`src/rtl/multi_button_debouncer.sv`:
```
// Multi-channel push-button debouncer: 2-flop synchroniser, per-channel
// 4-state FSM with a tick counter, and a registered level, rise/fall pulses
// and a per-channel press-toggle. All logic is on the rising edge of CLK.
module multi_button_debouncer #(
  parameter int                     CHANNELS     = 5,
  parameter int                     STABLE_TICKS = 8,
  parameter int                     COUNT_WIDTH  = 5,
  parameter logic [CHANNELS-1:0]    TOGGLE_MASK  = {CHANNELS{1'b1}}
) (
  input  logic                CLK,
  input  logic                RESET,
  input  logic                DIV_CLK,
  input  logic [CHANNELS-1:0] IN,
  output logic [CHANNELS-1:0] OUT,
  output logic [CHANNELS-1:0] LEVEL,
  output logic [CHANNELS-1:0] RISE,
  output logic [CHANNELS-1:0] FALL
);

  typedef enum logic [1:0] {
    STABLE_LOW  = 2'd0,
    COUNT_HIGH  = 2'd1,
    STABLE_HIGH = 2'd2,
    COUNT_LOW   = 2'd3
  } state_t;

  // Count value on which the final tick accepts the new level.
  localparam logic [COUNT_WIDTH-1:0] LAST_CNT = COUNT_WIDTH'(STABLE_TICKS - 1);

  state_t                 state_q [CHANNELS];
  state_t                 state_d [CHANNELS];
  logic [COUNT_WIDTH-1:0] cnt_q   [CHANNELS];
  logic [COUNT_WIDTH-1:0] cnt_d   [CHANNELS];

  logic [CHANNELS-1:0] sync1_q, sync2_q;
  logic [CHANNELS-1:0] level_q, level_d;
  logic [CHANNELS-1:0] rise_q,  rise_d;
  logic [CHANNELS-1:0] fall_q,  fall_d;
  logic [CHANNELS-1:0] tog_q,   tog_d;

  // Next-state logic: qualify a level change over STABLE_TICKS ticks, any revert aborts.
  always_comb begin
    level_d = level_q;
    tog_d   = tog_q;
    rise_d  = '0;
    fall_d  = '0;
    for (int i = 0; i < CHANNELS; i++) begin
      state_d[i] = state_q[i];
      cnt_d[i]   = cnt_q[i];
      case (state_q[i])
        STABLE_LOW: begin
          cnt_d[i] = '0;
          if (sync2_q[i]) state_d[i] = COUNT_HIGH;
        end
        COUNT_HIGH: begin
          if (!sync2_q[i]) begin
            // Revert wins even when it coincides with a tick.
            state_d[i] = STABLE_LOW;
            cnt_d[i]   = '0;
          end else if (DIV_CLK) begin
            if (cnt_q[i] == LAST_CNT) begin
              state_d[i] = STABLE_HIGH;
              cnt_d[i]   = '0;
              level_d[i] = 1'b1;
              rise_d[i]  = 1'b1;
              tog_d[i]   = ~tog_q[i];
            end else begin
              cnt_d[i] = cnt_q[i] + COUNT_WIDTH'(1);
            end
          end
        end
        STABLE_HIGH: begin
          cnt_d[i] = '0;
          if (!sync2_q[i]) state_d[i] = COUNT_LOW;
        end
        COUNT_LOW: begin
          if (sync2_q[i]) begin
            state_d[i] = STABLE_HIGH;
            cnt_d[i]   = '0;
          end else if (DIV_CLK) begin
            if (cnt_q[i] == LAST_CNT) begin
              state_d[i] = STABLE_LOW;
              cnt_d[i]   = '0;
              level_d[i] = 1'b0;
              fall_d[i]  = 1'b1;
            end else begin
              cnt_d[i] = cnt_q[i] + COUNT_WIDTH'(1);
            end
          end
        end
        default: begin
          state_d[i] = STABLE_LOW;
          cnt_d[i]   = '0;
        end
      endcase
    end
  end

  // State, synchroniser and output registers; reset overrides everything.
  always_ff @(posedge CLK) begin
    if (RESET) begin
      sync1_q <= '0;
      sync2_q <= '0;
      level_q <= '0;
      rise_q  <= '0;
      fall_q  <= '0;
      tog_q   <= '0;
      for (int i = 0; i < CHANNELS; i++) begin
        state_q[i] <= STABLE_LOW;
        cnt_q[i]   <= '0;
      end
    end else begin
      sync1_q <= IN;
      sync2_q <= sync1_q;
      level_q <= level_d;
      rise_q  <= rise_d;
      fall_q  <= fall_d;
      tog_q   <= tog_d;
      for (int i = 0; i < CHANNELS; i++) begin
        state_q[i] <= state_d[i];
        cnt_q[i]   <= cnt_d[i];
      end
    end
  end

  assign LEVEL = level_q;
  assign RISE  = rise_q;
  assign FALL  = fall_q;
  // Static mode select per channel: toggle bit or debounced level.
  assign OUT   = (tog_q & TOGGLE_MASK) | (level_q & ~TOGGLE_MASK);

endmodule

```
`config.mk`:
```
export PLATFORM = ihp-sg13g2
export DESIGN_NAME = multi_button_debouncer
export DESIGN_NICKNAME = d
export VERILOG_FILES = /design/src/rtl/multi_button_debouncer.sv
export SDC_FILE = /design/constraint.sdc
export NUM_CORES = 1
export LEC_CHECK = 0
export BUFFER_PORTS_ARGS = -buffer_cell sg13g2_buf_2
export CAP_MARGIN = 20
export CORE_AREA = 35 35 149 152
export CTS_CLUSTER_DIAMETER = 80
export DETAILED_ROUTE_END_ITERATION = 8
export DIE_AREA = 0 0 184 187
export GPL_TIMING_DRIVEN = 0
export PLACE_DENSITY_LB_ADDON = 0.1
export SYNTH_ARGS = -nofsm -noshare
export SYNTH_HDL_FRONTEND = slang
export SYNTH_SLANG_ARGS = --single-unit
export TNS_END_PERCENT = 5
```
`constraint.sdc`:
```
create_clock -name CLK -period 3 [get_ports CLK]
set_clock_uncertainty 0.15 [all_clocks]
set_input_delay 0.45 -clock CLK [delete_from_list [all_inputs] [get_ports CLK]]
set_output_delay 0.45 -clock CLK [all_outputs]
set_load 0.01 [all_outputs]
```
# Word-level counts from Yosys, hierarchy flattened
# Memory sizes are Yosys's and may differ from the RTL's.
# Cells that the tools add are included.
# totals
ff_bits,30
mem_bits_rw,35
input_bits,8
wordCells,272
mem_count,2
# classes
addsub,5
eq_ne,50
n_mux,128
bitwise,30
reduce_logical,35
# mem_list
name,words,word_bits,read_ports,rd_ports_with_merged_regs,wr,line,source
cnt_q,5,5,5,0,5,32,logic [COUNT_WIDTH-1:0] cnt_q [CHANNELS];
state_q,5,2,5,0,5,30,state_t state_q [CHANNELS];
# ops
operator,n
5-bit 2-to-1 mux,25
2-bit 2-to-1 mux,45
5-bit one-hot mux with 3 select lines,5
"2-bit inequality test, second input constant",30
1-bit 2-to-1 mux,43
2-bit one-hot mux with 4 select lines,5
7-bit AND reduction,5
3-bit OR reduction,10
"5-bit by 1-bit adder with 5-bit output, second input constant",5
"5-bit by 3-bit equality test with 1-bit output, second input constant",5
"2-bit equality test, second input constant",10
1-bit NOT,20
4-bit AND reduction,5
"2-bit by 1-bit equality test with 1-bit output, second input constant",5
2-bit zero test,5
1-bit OR,10
1-bit one-hot mux with 2 select lines,5
2-bit nonzero test,5
2-bit OR reduction,5

# Longest topological paths before layout
# Gate-level depths: netlist of run 1.
# depth
word_depth,6
mapped_depth,6
ltp_nobuf,4

# Least setup slack after synthesis of run 1
# Ideal clock, no wire load.
# synth_path
kind,input-to-reg
start,input port DIV_CLK
end,"register tog_q[4], in the netlist OUT[4]"
setup_time_ps,126
t_arrival_ps,1064
setup_slack_ps,1660
stages,6
path_buffers,2
path_cell_list,buf_8 > and4_2 > nand3_1 > buf_4 > or3_1 > a21oi_1
# synth_via
elab_chain_cells,1
# synth_lines
item,line,source
from (decl),12,"input logic DIV_CLK,"
4-bit AND reduction (no source line),-,
to (signal assigned),118,tog_q <= tog_d;
to (decl),39,"logic [CHANNELS-1:0] tog_q, tog_d;"
# No other way between the ends.
# A chain may end at the register's enable or synchronous reset.

# Final worst setup path of run 1
# layout_path
start,input port RESET
end,"register rise_q[2], in the netlist RISE[2]"
# layout_via
elab_chain_cells,1
# layout_lines
item,line,source
from (decl),11,"input logic RESET,"
3-bit OR reduction (no source line),-,
to (signal assigned),116,rise_q <= rise_d;
to (decl),37,"logic [CHANNELS-1:0] rise_q, rise_d;"
# No other way between the ends.

==> impl_results.md, run 1 <==
- Crit-path max cell delay: 0.29 ns
- Maximum clock frequency: 674 MHz
- Metal3 WL: 3.79 mm
- Hold depth: 1
- Clk network pwr share: 35.2%
- Critical path data arrival time: 1.53 ns
- Area grow syn2layout: 24.1%
- Antenna violations before repair: 0
- Synth area leader: dfrbpq_1
- Sequential area share after synthesis: 62.6%
- Critical path, cell by cell: buf_2 -> buf_1 -> buf_1 -> buf_1 -> buf_1 -> nor3_1
- Hold Buf Count CTS: 0
- Min-delay src: sync1_q[2]$_SDFF_PP0_
- H-tree Lvls: 4
- Yosys cell types: 24
- Sw Share: 15.2%
- Element type at the critical path end: flop
- Most frequent cell after synthesis: dfrbpq_1
- Top-Level Pins: 28
- Hold endpoint: sync2_q[2]$_SDFF_PP0_
- First-pass GRT wire length: 12.8 mm
- Worst Max-Slew Pin Slew: 0.301 ns
- Filler cell count: 763
- I/O Buffers: 27
- Pre-antenna DRT Iters: 4
- Sum of negative setup slack: 0 ns
- DR vias: 1,926
- Max_cap viols: 0
- CP max FO: 8
- Critical Setup Path Class: in2reg
- # Taps: 0
- CTS tree: built
- Tot Pwr: 0.00191 W
- Die X: 184 µm
- Crit share post-route: 49.4%
- Peak supply drop: 2970 µV
- Top cells by count, synth: dfrbpq_1, nor2_1, nor2b_1, a21oi_1, nand2_1
- Synthesized flop and latch total: 65
- Synth warnings: 3
- Clk Latency, worst-skew pair: 0.33 ns
- Clock sink count: 65
- Final Setup Violations: 0
- Layout cell share with drive strength beyond 1: 13.5%
- Post-DP Area: 5840 µm²
- Hold Slack: 0.108 ns
- Total power per unit cell area: 302 nW/µm²
- Leak: 437 nW
- Drt wl/cell: 21.0 µm
- Prevailing post-synth register cell: dfrbpq_1
- Clock Tree Buf Depth: 2
- Syn Std Cell Area: 5090 µm²
- Congestion Overflow GR: 0
- WP data required: 3.04 ns
- Mapped Cells: 257
- Std-Cell Rows: 30
- Final Wtd Congestion: 0.487
- Synth area leaders: dfrbpq_1, xor2_1, nor2b_1, nor2_1, a21oi_1
- Core Region: 12,900 µm²
- Final ANT Viol Nets: 0
- Switching power: 0.000290 W
- Dpl hpwl: 5.96 mm
- Int Pwr: 0.00162 W
- Nature of the critical path startpoint: input port
- Comb power frac: 2.4%
- HP Class: reg2reg
- TritonCTS Buffers: 17
- Cells on worst reg2reg path: 5
- CP max stage cell: buf_1
- Starting Density: 39.4%
- Area share of the largest cell type after synthesis: 62.6%
- Total Routing Usage GR: 3.45%
- R2r startpoint: cnt_q[0][15]$_SDFF_PP0_
- Clock transition at path regs: 0.03 ns
- Nets: 381
- Slew headroom: 88.0%
- # diodes: 0
- Worst R2R End: OUT[3]$_SDFFE_PP0P_
- Status: complete, but fails checks
- RSZ-0062 raised after global routing: false
- Worst R2R Setup Slack: 1.83 ns
- Seq pwr share: 62.4%
- Vias in the first global route: 1,951
- Worst path most repeated cell: buf_1
- Count of final hold-check violations: 0
- Die Y: 187 µm
- Final critical-path required period: 1.48 ns
- Final wirelength: 8.12 mm
- Routed length on Metal4: 66 µm
- Die Area: 34,400 µm²
- Drc violations: 0
- Pin count of the biggest net entering global routing: 17
- Pins Over Slew Limit: 0
- Failing checks: max-fanout violations
- Cts repair resizes: 0
- Root buf cell: buf_4
- Design Area, Final: 6310 µm²
- Setup Buffers After CTS: 0
- 1st-iter DRT viols: 31
- Max-fanout violation count: 1
- Final core occ: 48.9%
- DR vias/cell: 4.99
- Metal2 wire length: 4.26 mm
- Syn avg cell area: 19.8 µm²
==> layer usage <==
metal	share of wire, %	GRT usage [%]
Metal3	47	5.90
Metal5	0	0
Metal2	52	8.13
Metal4	0.81	0
==> cells in the final DEF, fill, tap and decap left out, types with 15 or more instances in the layout <==
cell      synthesis  layout
buf_8             1      17
nand2_1          19      19
nor2b_1          21      21
nor2_1           25      25
xor2_1           15      15
tiehi             1      65
inv_1             5      20
buf_2             1      28
dfrbpq_1         65      65
a21oi_1          19      19
==> cell type report <==
| type | instances | area (µm²) | share of cell area (%) |
|---|---|---|---|
| Inverter | 5 | 27.2 | 0.431 |
| Clock buffer | 17 | 392 | 6.21 |
| Timing Repair Buffer | 33 | 288 | 4.57 |
| Sequential cell | 65 | 3180 | 50.4 |
| Buffer | 11 | 127 | 2.01 |
| Tie cell | 65 | 472 | 7.47 |
| Multi-Input combinational cell | 175 | 1740 | 27.6 |
| Clock inverter | 15 | 81.6 | 1.29 |
==> critical path: cells and delay by family <==
family / cells / cell delay (ns)
buffers and inverters: 5 / 0.96
AND/OR/NAND/NOR: 1 / 0.12
==> state kept, by name, indices dropped and copies added, names as in the netlist <==
name and flops:
cnt_q 25, sync1_q 5, LEVEL 5, OUT 5, sync2_q 5, FALL 5
state_q 10, RISE 5
==> worst max path at each step <==
stage               startpoint                  end  slack [ns]  cells after the start
CTS                      RESET   RISE[2]$_SDFF_PP0_        1.47                      6
finish                   RESET   RISE[2]$_SDFF_PP0_        1.52                      6
global route             RESET   RISE[2]$_SDFF_PP0_        1.39                      6
floorplan              DIV_CLK  OUT[4]$_SDFFE_PP0P_        1.66                      6
global placement         RESET   RISE[2]$_SDFF_PP0_        1.42                      4
detailed placement       RESET   RISE[2]$_SDFF_PP0_        1.11                      6
==> cells by family after synthesis <==
group,synth area share [%]
buffers and inverters,3.03
and+or+nand+nor,20.1
DFF,62.6
muxes,1.78
xor gates and xnor gates,5.71
AOI/OAI and AO/OA,6.60
other,0.143
==> through the flow <==
| step | instances | setup WS, ns |
|---|---|---|
| floorplan | 321 | 1.66 |
| global placement | 348 | 1.42 |
| detailed placement | 354 | 1.11 |
| CTS | 386 | 1.47 |
| global route | 386 | 1.39 |
| finish | 386 | 1.52 |
==> power groups by stage <==
stage	Clock [W]	Sequential (W)	Combinational (W)
2_1_floorplan	0	0.00120	0.0000280
3_3_place_gp	0	0.00120	0.0000437
3_5_place_dp	0	0.00120	0.0000471
4_1_cts	0.000693	0.00119	0.0000473
5_1_grt	0.000730	0.00119	0.0000539
6_report	0.000672	0.00119	0.0000464
Power figures use the tool's default switching activity.
==> run 2: changes to the inputs <==
--- a/config.mk
+++ b/config.mk
@@ -5,12 +5,13 @@
 export SDC_FILE = /design/constraint.sdc
 export NUM_CORES = 1
 export LEC_CHECK = 0
+export ABC_AREA = 1
 export BUFFER_PORTS_ARGS = -buffer_cell sg13g2_buf_2
 export CAP_MARGIN = 20
-export CORE_AREA = 35 35 149 152
+export CORE_AREA = 35 35 150 153
 export CTS_CLUSTER_DIAMETER = 80
 export DETAILED_ROUTE_END_ITERATION = 8
-export DIE_AREA = 0 0 184 187
+export DIE_AREA = 0 0 185 188
 export GPL_TIMING_DRIVEN = 0
 export PLACE_DENSITY_LB_ADDON = 0.1
 export SYNTH_ARGS = -nofsm -noshare
==> constraint.sdc (replaced) <==
create_clock -name CLK -period 1.25 [get_ports CLK]
set_clock_uncertainty 0.15 [all_clocks]
set_input_delay 0.1875 -clock CLK [delete_from_list [all_inputs] [get_ports CLK]]
set_output_delay 0.1875 -clock CLK [all_outputs]
set_load 0.01 [all_outputs]
==> impl_results.md, run 2 <==
- Mapped Cells: 295 (was 257)
- Status: complete, but fails checks (unchanged)
- DR vias: 2,026 (was 1,926)
- Total power per unit cell area: 690 nW/µm² (was 302 nW/µm²)
- Prevailing post-synth register cell: dfrbpq_1 (unchanged)
- Largest family of logic cells by synthesized area: simple AND/OR/NAND/NOR gates (unchanged)
- First-pass GRT wire length: 12.8 mm (about the same)
- Pins Over Slew Limit: 0 (unchanged)
- Worst R2R End: LEVEL[2]$_SDFFE_PP0P_ (was OUT[3]$_SDFFE_PP0P_)
- Die X: 185 µm (was 184 µm)
- Metal3 WL: 3.59 mm (was 3.79 mm)
- Vias in the first global route: 2,100 (was 1,951)
- Nets: 433 (was 381)
- Simple-gate area share of the yosys netlist: 27.1% (was 20.1%)
- CTS tree: built (unchanged)
- Crit share post-route: 90.6%
- Clk Latency, worst-skew pair: 0.33 ns (about the same)
- Die Area: 34,800 µm² (was 34,400 µm²)
- Hold depth: 4 (was 1)
- R2r startpoint: cnt_q[0][10]$_SDFF_PP0_ (was cnt_q[0][15]$_SDFF_PP0_)
- DR vias/cell: 4.63 (was 4.99)
- Final ANT Viol Nets: 0 (unchanged)
- Drc violations: 0 (unchanged)
- H-tree Lvls: 4 (unchanged)
- Number of flip-flops in the largest register: 25 (unchanged)
- Core Region: 13,000 µm² (was 12,900 µm²)
- Leak: 426 nW (was 437 nW)
- Top cells by count, synth: dfrbpq_1, nor2_1, inv_1, nand2_1, nor3_1 (was dfrbpq_1, nor2_1, nor2b_1, a21oi_1, nand2_1)
- Pin count of the biggest net entering global routing: 17 (unchanged)
- Dpl hpwl: 6.07 mm (was 5.96 mm)
- Nature of the critical path startpoint: flop (was input port)
- Post-Layout Cell Count: 438 (was 386)
- Clock Tree Buf Depth: 2 (unchanged)
- Yosys cell types: 23 (was 24)
- WP data required: 1.30 ns (was 3.04 ns)
- Synthesized flop and latch total: 65 (unchanged)
- TritonCTS Buffers: 17 (unchanged)
- Drt wl/cell: 18.4 µm (was 21.0 µm)
- Hold endpoint: cnt_q[0][11]$_SDFF_PP0_ (was sync2_q[2]$_SDFF_PP0_)
- Final wirelength: 8.05 mm (was 8.12 mm)
- Most frequent cell after synthesis: dfrbpq_1 (unchanged)
- Count of final hold-check violations: 0 (unchanged)
- Area grow syn2layout: 27.5% (was 24.1%)
- Clock transition at path regs: 0.03 ns (about the same)
- Top-Level Pins: 28 (unchanged)
- Post-synthesis compound-gate area fraction: 2.11% (was 6.60%)
- Routed length on Metal4: 26 µm (was 66 µm)
- Worst R2R Setup Slack: 0.12 ns (was 1.83 ns)
- Syn avg cell area: 17.5 µm² (was 19.8 µm²)
- Clock sink count: 65 (unchanged)
- XOR/XNOR Fraction of Synth Area: 3.37% (was 5.71%)
- Die Y: 188 µm (was 187 µm)
- 1st-iter DRT viols: 61 (was 31)
- Most flop-heavy register: cnt_q (unchanged)
- Biggest regs: cnt_q (25), state_q (10) (unchanged)
- Maximum clock frequency: 883 MHz
- Sequential area share after synthesis: 61.6% (was 62.6%)
- Setup ws final: 0.118 ns (was 1.52 ns)
- Max_cap viols: 0 (unchanged)
- HP Class: in2reg (was reg2reg)
- Synth area leader: dfrbpq_1 (unchanged)
- I/O Buffers: 27 (unchanged)
- Mux contribution to synthesized area: 0% (was 1.78%)
- Congestion Overflow GR: 0 (unchanged)
- Layout cell share with drive strength beyond 1: 13.0% (was 13.5%)
- Worst Max-Slew Pin Slew: 0.241 ns (was 0.301 ns)
- Synth warnings: 3 (unchanged)
- Syn Std Cell Area: 5170 µm² (was 5090 µm²)
- Std-Cell Rows: 30 (unchanged)
- # diodes: 0 (unchanged)
- Final Setup Violations: 0 (unchanged)
- Sum of negative setup slack: 0 ns (unchanged)
- Metal2 wire length: 4.43 mm (was 4.26 mm)
- Final Wtd Congestion: 0.493 (was 0.487)
- Area share of the largest cell type after synthesis: 61.6% (was 62.6%)
- Max-fanout violation count: 1 (unchanged)
- Critical Setup Path Class: reg2reg (was in2reg)
- Min-delay src: RESET (was sync1_q[2]$_SDFF_PP0_)
- Root buf cell: buf_4 (unchanged)
- Most frequent cells in the layout: dfrbpq_1, tiehi, inv_1 (was dfrbpq_1, tiehi, buf_2)
- Post-Place Worst Slack: -0.352 ns (was 1.11 ns)
- Slew headroom: 90.4% (was 88.0%)
- RSZ-0062 raised after global routing: true (was false)
- Element type at the critical path end: flop (unchanged)
- Pre-antenna DRT Iters: 4 (unchanged)
- Antenna violations before repair: 0 (unchanged)
- Total Routing Usage GR: 3.32% (was 3.45%)
- Starting Density: 39.7% (was 39.4%)
- Synth area leaders: dfrbpq_1, nor2_1, nand2_1, inv_1, nor3_1 (was dfrbpq_1, xor2_1, nor2b_1, nor2_1, a21oi_1)
- Final core occ: 50.7% (was 48.9%)
- Peak supply drop: 11,300 µV (was 2970 µV)
- Final critical-path required period: 1.13 ns
- Critical path data arrival time: 1.18 ns (was 1.53 ns)
- Cells on worst reg2reg path: 6 (was 5)
- Placed Instances: 391 (was 354)
- Failing checks: max-fanout violations (unchanged)
- CP max FO: 4 (was 8)
- # Taps: 0 (unchanged)
-- run 2: cell families after synthesis --
group | after synthesis
AOI/OAI and AO/OA | 12
xor gates and xnor gates | 12
buffers and inverters | 44
DFF | 65
other | 1
and+or+nand+nor | 161
-- run 2: repair_timing --
action                                 4_1_cts  5_1_grt
setup endpoints to repair                    0       14
hold buffers                                 9        0
gates resized for setup                      0        2
setup buffers                                0        6
endpoints found under the hold margin       11        0
-- run 2: how the worst max path moves through the flow --
stage,start,end,slack (ns),cells past startpoint
after global routing,cnt_q[0][15]$_SDFF_PP0_,LEVEL[3]$_SDFFE_PP0P_,-0.0003,6
after global placement,RESET,cnt_q[0][18]$_SDFF_PP0_,-0.09,5
final,cnt_q[0][10]$_SDFF_PP0_,LEVEL[2]$_SDFFE_PP0P_,0.12,6
after CTS,DIV_CLK,FALL[4]$_SDFF_PP0_,0.007,7
after floorplan,DIV_CLK,state_q[0][9]$_SDFFE_PP0P_,0.22,7
after detailed placement,DIV_CLK,FALL[4]$_SDFF_PP0_,-0.35,7
-- run 2: cell type report --
cell class	instances	area, µm²
Clock inverter	15	81.6
Multi-Input combinational cell	185	1690
Sequential cell	65	3180
Fill cell	774	6420
Tie cell	65	472
Clock buffer	17	392
Timing Repair Buffer	47	474
Inverter	39	212
Buffer	5	81.6
-- run 2: report_power, final --
part / switching (W) / internal, W
clock: 0.000606 / 0.000999
combinational: 0.0000585 / 0.0000468
sequential: 0.00000600 / 0.00283
total: 0.000670 / 0.00388
-- run 2: layer usage --
metal	global-route usage (%)	part of all wire, %	vias up
Metal2	8.23	55	808
Metal1	-	-	1212
Metal5	0	0	-
Metal3	5.32	45	6
Metal4	0	0.32	0
-- run 2: critical path, cell delays in order (launching register included) --
cell	delay [ns]
dfrbpq_1	0.19
nand2_1	0.11
nor3_2	0.16
nand2_1	0.14
inv_1	0.10
nand3_1	0.11
o21ai_1	0.06
-- run 2: stage by stage --
stage                     area, µm²  power (W)  hold slack, ns
after global placement         5880    0.00295          0.0988
after floorplan                5630    0.00293          0.0964
after CTS                      6540    0.00460          0.0105
after global routing           6590    0.00470          0.0157
after detailed placement       5910    0.00295           0.101
final                          6590    0.00455         0.00656
==> run 3: changes to the inputs <==
--- a/config.mk
+++ b/config.mk
@@ -5,15 +5,14 @@
 export SDC_FILE = /design/constraint.sdc
 export NUM_CORES = 1
 export LEC_CHECK = 0
-export ABC_AREA = 1
+export ABC_AREA = 0
 export BUFFER_PORTS_ARGS = -buffer_cell sg13g2_buf_2
 export CAP_MARGIN = 20
-export CORE_AREA = 35 35 150 153
+export CORE_AREA = 35 35 149 152
 export CTS_CLUSTER_DIAMETER = 80
 export DETAILED_ROUTE_END_ITERATION = 8
-export DIE_AREA = 0 0 185 188
+export DIE_AREA = 0 0 184 187
 export GPL_TIMING_DRIVEN = 0
-export PLACE_DENSITY_LB_ADDON = 0.1
 export SYNTH_ARGS = -nofsm -noshare
 export SYNTH_HDL_FRONTEND = slang
 export SYNTH_SLANG_ARGS = --single-unit
==> impl_results.md, run 3 (synthesized netlist as in run 1, its figures left out) <==
- Clock sink count: 65 (unchanged)
- First-pass GRT wire length: 12.2 mm (was 12.8 mm)
- Slew headroom: 90.1% (was 90.4%)
- Die X: 184 µm (was 185 µm)
- Leak: 436 nW (was 426 nW)
- Die Y: 187 µm (was 188 µm)
- DR vias/cell: 4.93 (was 4.63)
- Element type at the critical path end: flop (unchanged)
- Critical path, cell by cell: and4_1 -> nand3_1 -> buf_2 -> or3_1 -> a21oi_1 (was nand2_1 -> nor3_2 -> nand2_1 -> inv_1 -> nand3_1 -> o21ai_1)
- Critical path data arrival time: 1.21 ns (was 1.18 ns)
- Dpl hpwl: 5.79 mm (was 6.07 mm)
- Sum of negative setup slack: 0 ns (unchanged)
- Die Area: 34,400 µm² (was 34,800 µm²)
- Setup Buffers After CTS: 0 (unchanged)
- Post-Place Worst Slack: -0.217 ns (was -0.352 ns)
- TritonCTS Buffers: 17 (unchanged)
- Status: complete, but fails checks (unchanged)
- Layout cell share with drive strength beyond 1: 13.2% (was 13.0%)
- Clock transition at path regs: 0.03 ns (about the same)
- Worst Max-Slew Pin Slew: 0.247 ns (was 0.241 ns)
- Design Area, Final: 6430 µm² (was 6590 µm²)
- Post-DP Area: 5840 µm² (was 5910 µm²)
- Number of flip-flops in the largest register: 25 (unchanged)
- Final critical-path required period: 1.14 ns (was 1.13 ns)
- Clock Tree Buf Depth: 2 (unchanged)
- Antenna violations before repair: 0 (unchanged)
- Vias in the first global route: 1,951 (was 2,100)
- Tot Pwr: 0.00459 W (was 0.00455 W)
- Count of final hold-check violations: 0 (unchanged)
- Critical Setup Path Class: reg2reg (unchanged)
- HP Class: in2reg (unchanged)
- Crit-path max cell delay: 0.22 ns (was 0.19 ns)
- Nature of the critical path startpoint: flop (unchanged)
- Nets: 388 (was 433)
- Starting Density: 39.4% (was 39.7%)
- WP data required: 1.31 ns (was 1.30 ns)
- Setup ws final: 0.109 ns (was 0.118 ns)
- Failing checks: max-fanout violations (unchanged)
- Total Routing Usage GR: 3.28% (was 3.32%)
- Pins Over Slew Limit: 0 (unchanged)
- Area grow syn2layout: 26.4% (was 27.5%)
- Biggest regs: cnt_q (25), state_q (10) (unchanged)
- Top-Level Pins: 28 (unchanged)
- Root buf cell: buf_4 (unchanged)
- Final Setup Violations: 0 (unchanged)
- Drc violations: 0 (unchanged)
- CP max FO: 7 (was 4)
- # diodes: 0 (unchanged)
- Final wirelength: 7.88 mm (was 8.05 mm)
- DR vias: 1,936 (was 2,026)
- Std-Cell Rows: 30 (unchanged)
- Most frequent cells in the layout: dfrbpq_1, tiehi, buf_2 (was dfrbpq_1, tiehi, inv_1)
- Congestion Overflow GR: 0 (unchanged)
- CTS tree: built (unchanged)
- Cts repair resizes: 0 (unchanged)
- I/O Buffers: 27 (unchanged)
- Crit share post-route: 91.3% (was 90.6%)
- Pin count of the biggest net entering global routing: 17 (unchanged)
- Maximum clock frequency: 876 MHz (was 883 MHz)
- Drt wl/cell: 20.1 µm (was 18.4 µm)
- RSZ-0062 raised after global routing: false (was true)
- Most flop-heavy register: cnt_q (unchanged)
- Hold Buf Count CTS: 7 (was 9)
- CP max stage cell: and4_1 (was dfrbpq_1)
- Core Region: 12,900 µm² (was 13,000 µm²)
- Clk Latency, worst-skew pair: 0.34 ns (was 0.33 ns)
- Total power per unit cell area: 714 nW/µm² (was 690 nW/µm²)
- Final ANT Viol Nets: 0 (unchanged)
- Peak supply drop: 7670 µV (was 11,300 µV)
- Max_cap viols: 0 (unchanged)
- Final Wtd Congestion: 0.489 (was 0.493)
- Pre-antenna DRT Iters: 4 (unchanged)
- # Taps: 0 (unchanged)
- Max-fanout violation count: 1 (unchanged)
- H-tree Lvls: 4 (unchanged)
- 1st-iter DRT viols: 75 (was 61)
[run 3: cell count changes in the layout (fill, tap and decap cells not counted), moves of 6 or more]
cell,change
nor3_1,-13
nor2b_1,+6
nand2_1,-13
inv_1,-34
o21ai_1,+8
nand2b_1,+7
a21oi_1,+10
xor2_1,+11
nor2_1,-23
[run 3: path summary, 6_finish.rpt]
path / start / endpoint / slack (ns) / depth (start not counted)
max: cnt_q[0][15]$_SDFF_PP0_ / OUT[3]$_SDFFE_PP0P_ / 0.11 / 5
min: DIV_CLK / cnt_q[0][17]$_SDFF_PP0_ / 0.03 / 5
max reg2reg: cnt_q[0][15]$_SDFF_PP0_ / OUT[3]$_SDFFE_PP0P_ / 0.11 / 5
min reg2reg: sync1_q[2]$_SDFF_PP0_ / sync2_q[2]$_SDFF_PP0_ / 0.11 / 1
[run 3: power by group]
group / switching (W) / internal, W
combinational: 0.0000685 / 0.0000530
clock: 0.000609 / 0.00100
sequential: 0.0000117 / 0.00285
total: 0.000689 / 0.00390
[run 3: through the flow]
| step | instances | hold WS, ns | utilization, % |
|---|---|---|---|
| 2_1_floorplan | 321 | 0.0964 | - |
| 4_1_cts | 393 | 0.0257 | 49.8 |
| 3_3_place_gp | 348 | 0.0972 | 44.9 |
| 5_1_grt | 393 | 0.0144 | 49.8 |
| 3_5_place_dp | 354 | 0.100 | 45.3 |
| 6_report | 393 | 0.0316 | 49.8 |
[run 3: final cells by class]
class	count	area, µm²
tie cells	65	472
repair buffers	40	403
clock buffers	17	392
plain buffers	11	127
inverters	5	27.2
fillers	735	6470
clock inverters	15	81.6
flip-flops and latches	65	3180
multi-input cells	175	1740
[run 3: layer usage]
metal / vias to the layer above / GRT usage, % / part of all wire, % / wire length [µm]
Metal5: - / 0 / 0 / 0
Metal4: 0 / 0 / 1.3 / 99
Metal3: 19 / 5.20 / 43 / 3350
Metal2: 803 / 8.28 / 56 / 4430
Metal1: 1114 / - / - / -
[run 3: worst max-delay path, delay by kind of cell, from the launching register on]
family,cells,cell delay (ns)
flops,1,0.21
compound gates,1,0.07
simple gates,3,0.47
buf+inv,1,0.12
